### src/rtl/lock_entry_pkg.sv
// Shared types and constants for the combination-lock key entry front end.
package lock_entry_pkg;

  // Debounce FSM states for the KEY[0] pushbutton.
  typedef enum logic [1:0] {
    S_ARM   = 2'd0,
    S_IDLE  = 2'd1,
    S_PRESS = 2'd2,
    S_HELD  = 2'd3
  } state_t;

  localparam int DIGIT_W           = 4;
  localparam int MAX_DIGIT_DEFAULT = 9;

  // True when a captured switch value is a legal lock digit.
  function automatic logic digit_ok(input logic [DIGIT_W-1:0] d, input int max_digit);
    return (int'(d) <= max_digit);
  endfunction

endpackage

### src/rtl/lock_key_entry_sync2.sv
// Two-flop synchroniser of parameterised width with a configurable reset value.
module sync2 #(
  parameter int               WIDTH       = 1,
  parameter logic [WIDTH-1:0] RESET_VALUE = '0
) (
  input  logic             clock,
  input  logic             reset,
  input  logic [WIDTH-1:0] d,
  output logic [WIDTH-1:0] q
);

  logic [WIDTH-1:0] meta;

  // Two back-to-back flops give the first stage a full cycle to settle out of metastability.
  always_ff @(posedge clock or negedge reset) begin
    if (!reset) begin
      meta <= RESET_VALUE;
      q    <= RESET_VALUE;
    end else begin
      meta <= d;
      q    <= meta;
    end
  end

endmodule

### src/rtl/lock_key_entry.sv
// Debounces KEY[0] and emits one enter strobe per press with the SW[3:0] digit captured.
module lock_key_entry
  import lock_entry_pkg::*;
#(
  parameter int DEBOUNCE_CYCLES = 1_000_000,
  parameter int MAX_DIGIT       = MAX_DIGIT_DEFAULT
) (
  input  logic               clock,
  input  logic               reset,
  input  logic               key_n,
  input  logic [DIGIT_W-1:0] sw,
  output logic               enter_pulse,
  output logic [DIGIT_W-1:0] digit_out,
  output logic               digit_valid,
  output logic               key_held
);

  localparam int               CNT_W    = $clog2(DEBOUNCE_CYCLES + 1);
  localparam logic [CNT_W-1:0] CNT_LAST = CNT_W'(DEBOUNCE_CYCLES - 1);
  localparam logic [CNT_W-1:0] CNT_ONE  = CNT_W'(1);

  logic               key_s;
  logic [DIGIT_W-1:0] sw_s;
  state_t             state;
  state_t             state_nxt;
  logic [CNT_W-1:0]   cnt;
  logic [CNT_W-1:0]   cnt_nxt;
  logic               capture;

  // The key idles high so its synchroniser resets to "released".
  sync2 #(
    .WIDTH       (1),
    .RESET_VALUE (1'b1)
  ) u_sync_key (
    .clock (clock),
    .reset (reset),
    .d     (key_n),
    .q     (key_s)
  );

  sync2 #(
    .WIDTH       (DIGIT_W),
    .RESET_VALUE ('0)
  ) u_sync_sw (
    .clock (clock),
    .reset (reset),
    .d     (sw),
    .q     (sw_s)
  );

  // Debounce sequencing: a press or a release must be stable for DEBOUNCE_CYCLES samples.
  always_comb begin
    state_nxt = state;
    cnt_nxt   = cnt;
    capture   = 1'b0;
    case (state)
      S_ARM: begin
        if (!key_s) begin
          cnt_nxt = '0;
        end else if (cnt == CNT_LAST) begin
          state_nxt = S_IDLE;
          cnt_nxt   = '0;
        end else begin
          cnt_nxt = cnt + CNT_ONE;
        end
      end
      S_IDLE: begin
        if (!key_s) begin
          state_nxt = S_PRESS;
          cnt_nxt   = CNT_ONE;
        end
      end
      S_PRESS: begin
        if (key_s) begin
          state_nxt = S_IDLE;
          cnt_nxt   = '0;
        end else if (cnt == CNT_LAST) begin
          state_nxt = S_HELD;
          cnt_nxt   = '0;
          capture   = 1'b1;
        end else begin
          cnt_nxt = cnt + CNT_ONE;
        end
      end
      S_HELD: begin
        if (key_s) begin
          state_nxt = S_ARM;
          cnt_nxt   = CNT_ONE;
        end
      end
      default: begin
        state_nxt = S_ARM;
        cnt_nxt   = '0;
      end
    endcase
  end

  // State and counter registers; reset forces a fresh release debounce before any press.
  always_ff @(posedge clock or negedge reset) begin
    if (!reset) begin
      state <= S_ARM;
      cnt   <= '0;
    end else begin
      state <= state_nxt;
      cnt   <= cnt_nxt;
    end
  end

  // Strobe and digit capture happen only on the edge that accepts a press.
  always_ff @(posedge clock or negedge reset) begin
    if (!reset) begin
      enter_pulse <= 1'b0;
      digit_out   <= '0;
      digit_valid <= 1'b1;
    end else begin
      enter_pulse <= capture;
      if (capture) begin
        digit_out   <= sw_s;
        digit_valid <= digit_ok(sw_s, MAX_DIGIT);
      end
    end
  end

  assign key_held = (state == S_HELD);

endmodule
### config.mk
export PLATFORM = asap7
export DESIGN_NAME = lock_key_entry
export DESIGN_NICKNAME = d
export VERILOG_FILES = /design/src/rtl/lock_entry_pkg.sv /design/src/rtl/lock_key_entry_sync2.sv /design/src/rtl/lock_key_entry.sv
export SDC_FILE = /design/constraint.sdc
export NUM_CORES = 1
export LEC_CHECK = 0
export BUFFER_PORTS_ARGS = -buffer_cell BUFx2_ASAP7_75t_R
export CORE_MARGIN = 1.5
export CORE_UTILIZATION = 45
export CORNER = TC
export CTS_CLUSTER_DIAMETER = 15
export DETAILED_ROUTE_END_ITERATION = 10
export HOLD_SLACK_MARGIN = 2.0
export PLACE_DENSITY = 0.71
export REMOVE_ABC_BUFFERS = 1
export SETUP_SLACK_MARGIN = 2.0
export SYNTH_ARGS = -nofsm -noshare
export SYNTH_HDL_FRONTEND = slang
export SYNTH_HIERARCHICAL = 1
export SYNTH_MINIMUM_KEEP_SIZE = 0
export SYNTH_SLANG_ARGS = --single-unit
export TNS_END_PERCENT = 50
### constraint.sdc
# times in ps, capacitances in fF
create_clock -name clock -period 400 [get_ports clock]
set_input_delay 80 -clock clock [delete_from_list [all_inputs] [get_ports clock]]
set_output_delay 80 -clock clock [all_outputs]
set_load 2 [all_outputs]
==> results.md, run 1 <==
- Ant. Diodes: 0
- Layout Utilization: 53.6%
- Post-synthesis simple-gate area fraction: 27.0%
- WP buf/inv: 1
- Pre-CTS setup slack: 81.1 ps
- Slowest CP cell: DFFASRHQNx1
- Adder-cell share of the synthesized area: 0%
- Critical-path cell list: OR5x1 > OR2x2 > OR4x1 > BUFx3 > NOR2x2 > OA21x2
- H-tree levels: 2
- Clock Skews: 5.72 ps
- Layout cell share with drive strength beyond 1: 25.9%
- Max-Cap Viols: 0
- DR vias/cell: 6.36
- Clock Tree Root: BUFx2
- Power Density: 4220 mW/mm²
- Final net count: 257
- Final min period: 322 ps
- Startpoint class of the critical path: register
- Period utilisation layout: 80.4%
- RePlAce Congestion: 0.567
- Warnings from Yosys: 34
- Drt wl/cell: 1.55 µm
- Post-cts resize count: 0
- Overall Global Routing Usage: 4.92%
- Worst VDD drop: 0.00117 V
- RSZ-0062 raised after global routing: false
- # DRC: 0
- # setup viols final: 0
- Largest net degree at the start of global routing: 39
- Sequential share of the synthesized area: 49.0%
- IO buf count: 13
- Routed Antenna Nets: 0
- Post-Synthesis Cells: 200
- Synthesized area per cell: 0.147 µm²
- Compound-Gate Fraction of Synth Area: 13.6%
- FP Rows: 29
- Cell Area, Synth: 29.4 µm²
- Hold depth: 1
- P_leak: 22.4 nW
- Slew Limit Fails: 0
- Post-detail-place hpwl: 354 µm
- Critical path depth in cells: 6
- Post-route setup slack: 78.2 ps
- Status: finished, final reports clean
- Crit path arrival time: 361 ps
- Crit path largest cell delay: 78 ps
- Worst Reg-to-Reg Cells: 6
- GRT Residual Overflow: 0
- DRT iter0 DRCs: 37
- Vias in the first global route: 1822
- Max Clk Rate: 3.11 GHz
- Cell variety after synth: 32
- Main combinational cell family by area after synthesis: simple AND/OR/NAND/NOR gates
- Worst Setup Path Type: reg2reg
- Setup repair bufs after CTS: 0
- Starting Density: 46.7%
- Crit path max fanout: 8
- Yosys reg bits: 38
- DRT Wirelength: 479 µm
- Area growth from synthesis to layout: 14.9%
- Worst hold margin: 17.3 ps
- Vias: 1965
- Fin. Hold Viols: 0
- Delay-heaviest family, CP: simple AND/OR/NAND/NOR gates
- Crit end category: register
- Most frequent cells in the layout: DFFASRHQNx1, TIEHIx1, INVx1
- Xor-xnor portion of the synthesized cell area: 1.64%
- CTS tree: done
- Min-delay worst type: in2reg
- First-pass iteration count of the detailed router: 4
- Core area: 63.0 µm²
- CTS Buf Count: 5
- Cts hold-fix bufs: 0
- Full die area: 123 µm²
- Worst-Skew Late Latency: 55 ps
- Clock buffer depth: 2
- Worst-path clk slew: 39 ps
- CTS Sinks: 38
- Die width: 11.1 µm
- Worst endpoint required time: 439 ps
- Max_slew headroom: 48.2%
- Io pins: 14
- Global-route wire length before repair: 794 µm
- Setup TNS: 0 ps
- Die Y-Extent: 11.1 µm
- Worst slew pin tran: 166 ps
-- per-stage QoR --
step	total power [W]	cell area, µm²	instances
2_1_floorplan	0.0000839	30.2	226
3_3_place_gp	0.0000878	33.2	301
3_5_place_dp	0.0000879	33.2	301
4_1_cts	0.000144	33.8	309
5_1_grt	0.000148	33.8	309
6_report	0.000143	33.8	309
-- cells by family (layout without fill, tap and decap cells) --
| kind of cell | Yosys count | count (layout) |
|---|---|---|
| buffers and inverters | 41 | 57 |
| AO/OA/AOI/OAI | 32 | 32 |
| XOR/XNOR | 3 | 3 |
| AND/OR/NAND/NOR | 83 | 83 |
| other | 3 | 38 |
| flip-flops | 38 | 38 |
-- synthesized netlist by cell type --
cell type,n,area [µm²]
BUFx3,1,0.0875
OR5x1,2,0.233
AOI22x1,7,1.02
INVx3,10,0.729
AND2x2,9,0.787
OA21x2,6,0.612
AND5x1,1,0.117
OR4x1,13,1.33
OA211x2,2,0.233
AOI21x1,2,0.233
NOR2x1,7,0.612
OAI21x1,2,0.233
BUFx6f,1,0.146
BUFx2,7,0.510
AND4x1,9,0.919
AO32x1,1,0.117
AO21x1,5,0.437
AND3x1,4,0.350
XNOR2x2,2,0.321
AO221x1,3,0.437
TIEHIx1,3,0.131
AOI221x1,1,0.204
OA22x2,2,0.292
INVx1,22,0.962
OR3x1,21,1.84
NOR2x2,1,0.146
DFFASRHQNx1,38,14.4
XOR2x2,1,0.160
AOI211x1,1,0.175
NAND3x1,3,0.481
NAND2x1,6,0.525
OR2x2,7,0.612
-- final cells by class --
class	count	area [µm²]
sequential	38	14.4
inverter	32	1.69
clock inverter	3	0.248
tie	38	1.66
multi-input combinational	118	12.4
timing repair buffer	17	1.30
tap	58	1.69
clock buffer	5	0.365
fill	329	29.2
-- layer usage --
layer  track usage (%)  wire, µm  vias to the layer above
M7                   0         0                        -
M6                   0         0                        0
M5                1.75        14                        0
M4                1.57        40                       23
M3                10.0       237                      105
M2                10.6       187                     1085
M1                   -         -                      752
-- registers in the layout, indices dropped and copies added (netlist names) --
| signal | cells |
|---|---|
| cnt | 20 |
| digit_out | 4 |
| u_sync_sw/meta | 4 |
| u_sync_sw/q | 4 |
| state | 2 |
| digit_valid | 1 |
| enter_pulse | 1 |
| u_sync_key/meta | 1 |
| u_sync_key/q | 1 |
-- worst reg2reg max path, delay by kind of cell, from the launching register on --
family | cells | stage delay [ps]
simple gates | 4 | 162
flops | 1 | 77
buf+inv | 1 | 40
compound gates | 1 | 27
-- path summary, 6_finish.rpt --
kind / to / startpoint / slack, ps
min in group asynchronous: u_sync_sw/meta[2] / reset / 49
max in group asynchronous: digit_valid / reset / 273
setup / recovery: digit_out[1] / cnt[0] / 78
hold / removal: u_sync_sw/meta[1] / sw[1] / 17
setup reg to reg: digit_out[1] / cnt[0] / 78
hold reg to reg: u_sync_sw/q[2] / u_sync_sw/meta[2] / 48
-- power breakdown --
part,internal (W),leakage [nW],switching (W)
logic,0.00000418,16.0,0.00000903
registers,0.0000703,5.77,0.00000178
clock network,0.0000163,0.622,0.0000412
total,0.0000907,22.4,0.0000520
Note: power is estimated with default switching activity, not from simulation.
==> run 2, diff against run 1 <==
Clock period 400 ps to 304 ps, I/O delays scaled along.
==> results.md, run 2 (synthesis results as in run 1) <==
- Status: finished, final reports clean (unchanged)
- GRT Residual Overflow: 0 (unchanged)
- CP dominant cell by count: OR4x1
- DRT Wirelength: 507 µm (was 479 µm)
- Max-Cap Viols: 0 (unchanged)
- Die width: 11.1 µm (unchanged)
- H-tree levels: 2 (unchanged)
- Layout Utilization: 57.3% (was 53.6%)
- CTS Sinks: 38 (unchanged)
- Post-route cell area: 36.1 µm² (was 33.8 µm²)
- Power Density: 5250 mW/mm² (was 4220 mW/mm²)
- Worst-path clk slew: 38 ps (was 39 ps)
- Most frequent cells in the layout: DFFASRHQNx1, TIEHIx1, BUFx2, BUFx3, INVx1 (was DFFASRHQNx1, TIEHIx1, INVx1)
- RePlAce Congestion: 0.537 (was 0.567)
- Drt wl/cell: 1.51 µm (was 1.55 µm)
- DRT iter0 DRCs: 43 (was 37)
- Max Clk Rate: 3.35 GHz (was 3.11 GHz)
- DR vias/cell: 6.29 (was 6.36)
- Min-delay worst type: in2reg (unchanged)
- Clock buffer depth: 2 (unchanged)
- Post-detail-place hpwl: 379 µm (was 354 µm)
- Worst endpoint required time: 340 ps (was 439 ps)
- Vias in the first global route: 1875 (was 1822)
- P_leak: 27.3 nW (was 22.4 nW)
- Overall Global Routing Usage: 5.19% (was 4.92%)
- M3 WL: 260 µm (was 237 µm)
- Max reg flops: 20 (unchanged)
- Routed Antenna Nets: 0 (unchanged)
- Final net count: 283 (was 257)
- Worst-Skew Late Latency: 55 ps (about the same)
- Die Y-Extent: 11.1 µm (unchanged)
- Delay-heaviest family, CP: simple AND/OR/NAND/NOR gates (unchanged)
- # setup viols final: 0 (unchanged)
- Area growth from synthesis to layout: 22.9% (was 14.9%)
- Vias: 2108 (was 1965)
- Period utilisation layout: 98.1% (was 80.4%)
- IO buf count: 13 (unchanged)
- Global-route wire length before repair: 835 µm (was 794 µm)
- Crit path arrival time: 334 ps (was 361 ps)
- FP Rows: 29 (unchanged)
- CTS Buf Count: 5 (unchanged)
- WP buf/inv: 1 (unchanged)
- Starting Density: 46.7% (unchanged)
- Largest net degree at the start of global routing: 39 (unchanged)
- Worst slew pin tran: 167 ps (was 166 ps)
- Full die area: 123 µm² (unchanged)
- Biggest register: cnt (unchanged)
- CTS tree: done (unchanged)
- Critical-path cell list: OR5x1 > BUFx6f > OR4x1 > OR3x1 > OR4x1 > AOI22x1 (was OR5x1 > OR2x2 > OR4x1 > BUFx3 > NOR2x2 > OA21x2)
- Slowest CP cell: DFFASRHQNx1 (unchanged)
- First-pass iteration count of the detailed router: 2 (was 4)
- Top Layer Used: M5 (unchanged)
- Ant. Diodes: 0 (unchanged)
- Clock Skews: 6.26 ps (was 5.72 ps)
- Max_slew headroom: 47.7% (was 48.2%)
- Io pins: 14 (unchanged)
- M4 routed WL: 47 µm (was 40 µm)
- Worst Setup Path Type: reg2reg (unchanged)
- WL M2: 187 µm (unchanged)
- Final min period: 298 ps (was 322 ps)
- Crit end category: register (unchanged)
- RSZ-0062 raised after global routing: true (was false)
- Clock Tree Root: BUFx2 (unchanged)
- Slew Limit Fails: 0 (unchanged)
- Layout cell share with drive strength beyond 1: 33.6% (was 25.9%)
- Instance area at placement: 34.5 µm² (was 33.2 µm²)
- Worst hold margin: 15.8 ps (was 17.3 ps)
- Crit path max fanout: 8 (unchanged)
- Worst VDD drop: 0.00187 V (was 0.00117 V)
- Crit path largest cell delay: 66 ps (was 78 ps)
- Fin. Hold Viols: 0 (unchanged)
- # DRC: 0 (unchanged)
- Core area: 63.0 µm² (unchanged)
- Startpoint class of the critical path: register (unchanged)
==> run 2: changes by cell type in the layout (fill, tap and decap cells not counted), sizes merged <==
cell / before / now
BUF: 22 / 48
==> run 2: stage by stage <==
| step | cells | worst slack [ps] | power [W] | TNS, ps |
|---|---|---|---|---|
| after floorplan | 226 | -56.9 | 0.000110 | -514 |
| after global placement | 315 | 8.72 | 0.000117 | 0 |
| after detailed placement | 315 | 5.36 | 0.000117 | 0 |
| after CTS | 328 | 0.280 | 0.000190 | 0 |
| after global routing | 335 | -2.77 | 0.000198 | -2.77 |
| final | 335 | 5.71 | 0.000190 | 0 |
==> run 2: worst paths after layout <==
| path | startpoint | slack, ps | cells past startpoint | endpoint |
|---|---|---|---|---|
| max | cnt[3] | 6 | 6 | cnt[17] |
| min | sw[0] | 16 | 2 | u_sync_sw/meta[0] |
| max reg2reg | cnt[3] | 6 | 6 | cnt[17] |
| min reg2reg | u_sync_sw/meta[2] | 50 | 1 | u_sync_sw/q[2] |
| max in group asynchronous | reset | 195 | 1 | digit_valid |
| min in group asynchronous | reset | 29 | 1 | u_sync_sw/meta[1] |
==> run 2: power breakdown <==
group	switching [W]	total, W	internal, W
Sequential	0.00000191	0.0000944	0.0000925
Combinational	0.0000131	0.0000212	0.00000808
Clock	0.0000526	0.0000743	0.0000217
==> run 2: per-layer routing <==
layer	global-route usage, %	vias to the layer above
M1	-	804
M2	11.1	1171
M3	10.8	118
M4	1.86	15
M5	1.48	0
M6	0	0
M7	0	-
==> run 2: cell type report <==
type,instances,area (µm²)
fill,336,26.9
sequential,38,14.4
multi-input combinational,118,12.5
timing repair buffer,43,3.62
inverter,32,1.69
tap,58,1.69
tie,38,1.66
clock buffer,5,0.365
clock inverter,3,0.248
==> run 2: timing repair <==
item                       4_1_cts  5_1_grt
pin swaps                        0        3
hold endpoints to repair         5        0
setup buffers                    0        7
hold buffers                     5        0
setup endpoints to repair        6        9
gates resized for setup          1        1
==> run 3, diff against run 2 <==
Settings changed: BUFFER_PORTS_ARGS -buffer_cell BUFx2_ASAP7_75t_R to unset, CAP_MARGIN set to 20, DONT_BUFFER_PORTS set to 1, PLACE_DENSITY 0.71 to 0.69.
==> results.md, run 3 (synthesis results as in run 1) <==
- Status: finished, final reports clean (unchanged)
- Routed Antenna Nets: 0 (unchanged)
- Die width: 11.1 µm (unchanged)
- Power Density: 5510 mW/mm² (was 5250 mW/mm²)
- Post-detail-place hpwl: 380 µm (was 379 µm)
- DR vias/cell: 6.28 (was 6.29)
- Core area: 63.0 µm² (unchanged)
- Post-route setup slack: 6.93 ps (was 5.71 ps)
- Clock Tree Root: BUFx2 (unchanged)
- Hold Crit Start: key_n (was sw[0])
- Biggest register: cnt (unchanged)
- DRT Wirelength: 518 µm (was 507 µm)
- Clock Skews: 5.50 ps (was 6.26 ps)
- # DRC: 0 (unchanged)
- Instance area at placement: 33.5 µm² (was 34.5 µm²)
- Most frequent cells in the layout: DFFASRHQNx1, TIEHIx1, INVx1 (was DFFASRHQNx1, TIEHIx1, BUFx2, BUFx3, INVx1)
- CP endpoint: digit_out[2] (was cnt[17])
- Worst reg2reg setup slack: 7 ps (was 6 ps)
- Tot Pwr: 0.000195 W (was 0.000190 W)
- Crit path launch: cnt[1] (was cnt[3])
- Max Clk Rate: 3.37 GHz (was 3.35 GHz)
- Max_slew headroom: 47.7% (about the same)
- Critical-path cell list: OR5x1 > OR2x2 > OR4x1 > BUFx6f > NOR2x2 > OA21x2 (was OR5x1 > BUFx6f > OR4x1 > OR3x1 > OR4x1 > AOI22x1)
- # setup viols final: 0 (unchanged)
- Vias: 2041 (was 2108)
- Min-delay worst type: in2reg (unchanged)
- H-tree levels: 2 (unchanged)
- Worst-Skew Late Latency: 54 ps (was 55 ps)
- P_leak: 25.9 nW (was 27.3 nW)
- Slowest CP cell: DFFASRHQNx1 (unchanged)
- Area growth from synthesis to layout: 20.5% (was 22.9%)
- Overall Global Routing Usage: 5.38% (was 5.19%)
- Worst slew pin tran: 167 ps (about the same)
- Area occupied by multi-input gates: 12.4 µm² (was 12.5 µm²)
- RSZ-0062 raised after global routing: true (unchanged)
- Max-Cap Viols: 0 (unchanged)
- CTS tree: done (unchanged)
- Full die area: 123 µm² (unchanged)
- FP Rows: 29 (unchanged)
- Vias in the first global route: 1867 (was 1875)
- Fillers: 347 (was 336)
- Period utilisation layout: 97.7% (was 98.1%)
- Final min period: 297 ps (was 298 ps)
- Startpoint class of the critical path: register (unchanged)
- Worst Setup Path Type: reg2reg (unchanged)
- Register Area: 14.4 µm² (unchanged)
- CTS Buf Count: 5 (unchanged)
- Crit path largest cell delay: 68 ps (was 66 ps)
- Worst-path clk slew: 37 ps (was 38 ps)
- Ant. Diodes: 0 (unchanged)
- Worst endpoint required time: 342 ps (was 340 ps)
- Die Y-Extent: 11.1 µm (unchanged)
- Slew Limit Fails: 0 (unchanged)
- Global-route wire length before repair: 860 µm (was 835 µm)
- Final net count: 273 (was 283)
- Largest net degree at the start of global routing: 39 (unchanged)
- Worst Reg-to-Reg Cells: 6 (unchanged)
- First-pass iteration count of the detailed router: 4 (was 2)
- GRT Residual Overflow: 0 (unchanged)
- Worst VDD drop: 0.00179 V (was 0.00187 V)
- Starting Density: 46.7% (unchanged)
- CTS Sinks: 38 (unchanged)
- Clock buffer depth: 2 (unchanged)
- Reg-to-reg endpoint: digit_out[2] (was cnt[17])
- Drt wl/cell: 1.59 µm (was 1.51 µm)
- Io pins: 14 (unchanged)
- Max reg flops: 20 (unchanged)
- Post-route cell area: 35.4 µm² (was 36.1 µm²)
- IO buf count: 0 (was 13)
- Fin. Hold Viols: 0 (unchanged)
- DRT iter0 DRCs: 35 (was 43)
- RePlAce Congestion: 0.558 (was 0.537)
- Crit end category: register (unchanged)
- Crit path arrival time: 335 ps (was 334 ps)
- Crit path max fanout: 12 (was 8)
- Layout cell share with drive strength beyond 1: 30.7% (was 33.6%)
- Pre-CTS setup slack: 7.83 ps (was 5.36 ps)
- Worst reg2reg startpoint: cnt[1] (was cnt[3])
run 3: cell count changes in the layout (fill, tap and decap cells not counted), sizes merged:
cell / delta
BUF: -9
INV: -1
run 3: per-stage QoR:
stage | cells | TNS, ps | util (%) | hold WS, ps
2_1_floorplan | 226 | -514 | - | 34.1
6_report | 325 | 0 | 56.2 | 16.9
5_1_grt | 325 | -0.464 | 56.2 | 13.7
4_1_cts | 321 | 0 | 55.6 | 16.4
3_3_place_gp | 302 | 0 | 53.2 | 37.8
3_5_place_dp | 302 | 0 | 53.2 | 37.3
run 3: power by group:
part | internal [W] | switching [W]
combinational | 0.00000732 | 0.0000129
sequential | 0.0000926 | 0.00000197
clock | 0.0000305 | 0.0000498
total | 0.000130 | 0.0000647
run 3: worst min path at each step:
| stage | to | slack [ps] | depth (start not counted) |
|---|---|---|---|
| 4_1_cts | u_sync_key/meta | 16 | 2 |
| 2_1_floorplan | digit_valid | 34 | 0 |
| 5_1_grt | u_sync_sw/meta[3] | 14 | 2 |
| 3_3_place_gp | u_sync_key/q | 38 | 0 |
| 6_report | u_sync_key/meta | 17 | 2 |
| 3_5_place_dp | u_sync_key/meta | 37 | 0 |
run 3: timing repair:
action	CTS	global route
hold buffers	11	0
setup endpoints to repair	1	13
resized for setup	1	2
pin swaps	1	5
endpoints found under the hold margin	43	0
setup buffers	0	4
run 3: layer usage:
metal / GRT usage [%] / up-vias / wire length (µm)
M1: - / 784 / -
M2: 12.2 / 1120 / 193
M3: 10.7 / 119 / 262
M4: 1.83 / 18 / 48
M5: 1.48 / 0 / 13
M6: 0 / 0 / 0
M7: 0 / - / 0
run 3: layout make-up:
class	instances	area share [%]
multi-input cells	118	35.1
clock buffers	6	1.52
flip-flops and latches	38	40.7
well taps	58	4.78
repair buffers	33	8.03
inverters	32	4.78
clock inverters	2	0.412
tie cells	38	4.69
run 3: critical path: cells and delay by family (launching register included):
| kind | cells | cell delay, ps |
|---|---|---|
| AND/OR/NAND/NOR | 4 | 157 |
| flip-flops | 1 | 68 |
| buffers and inverters | 1 | 27 |
| AO/OA/AOI/OAI | 1 | 27 |
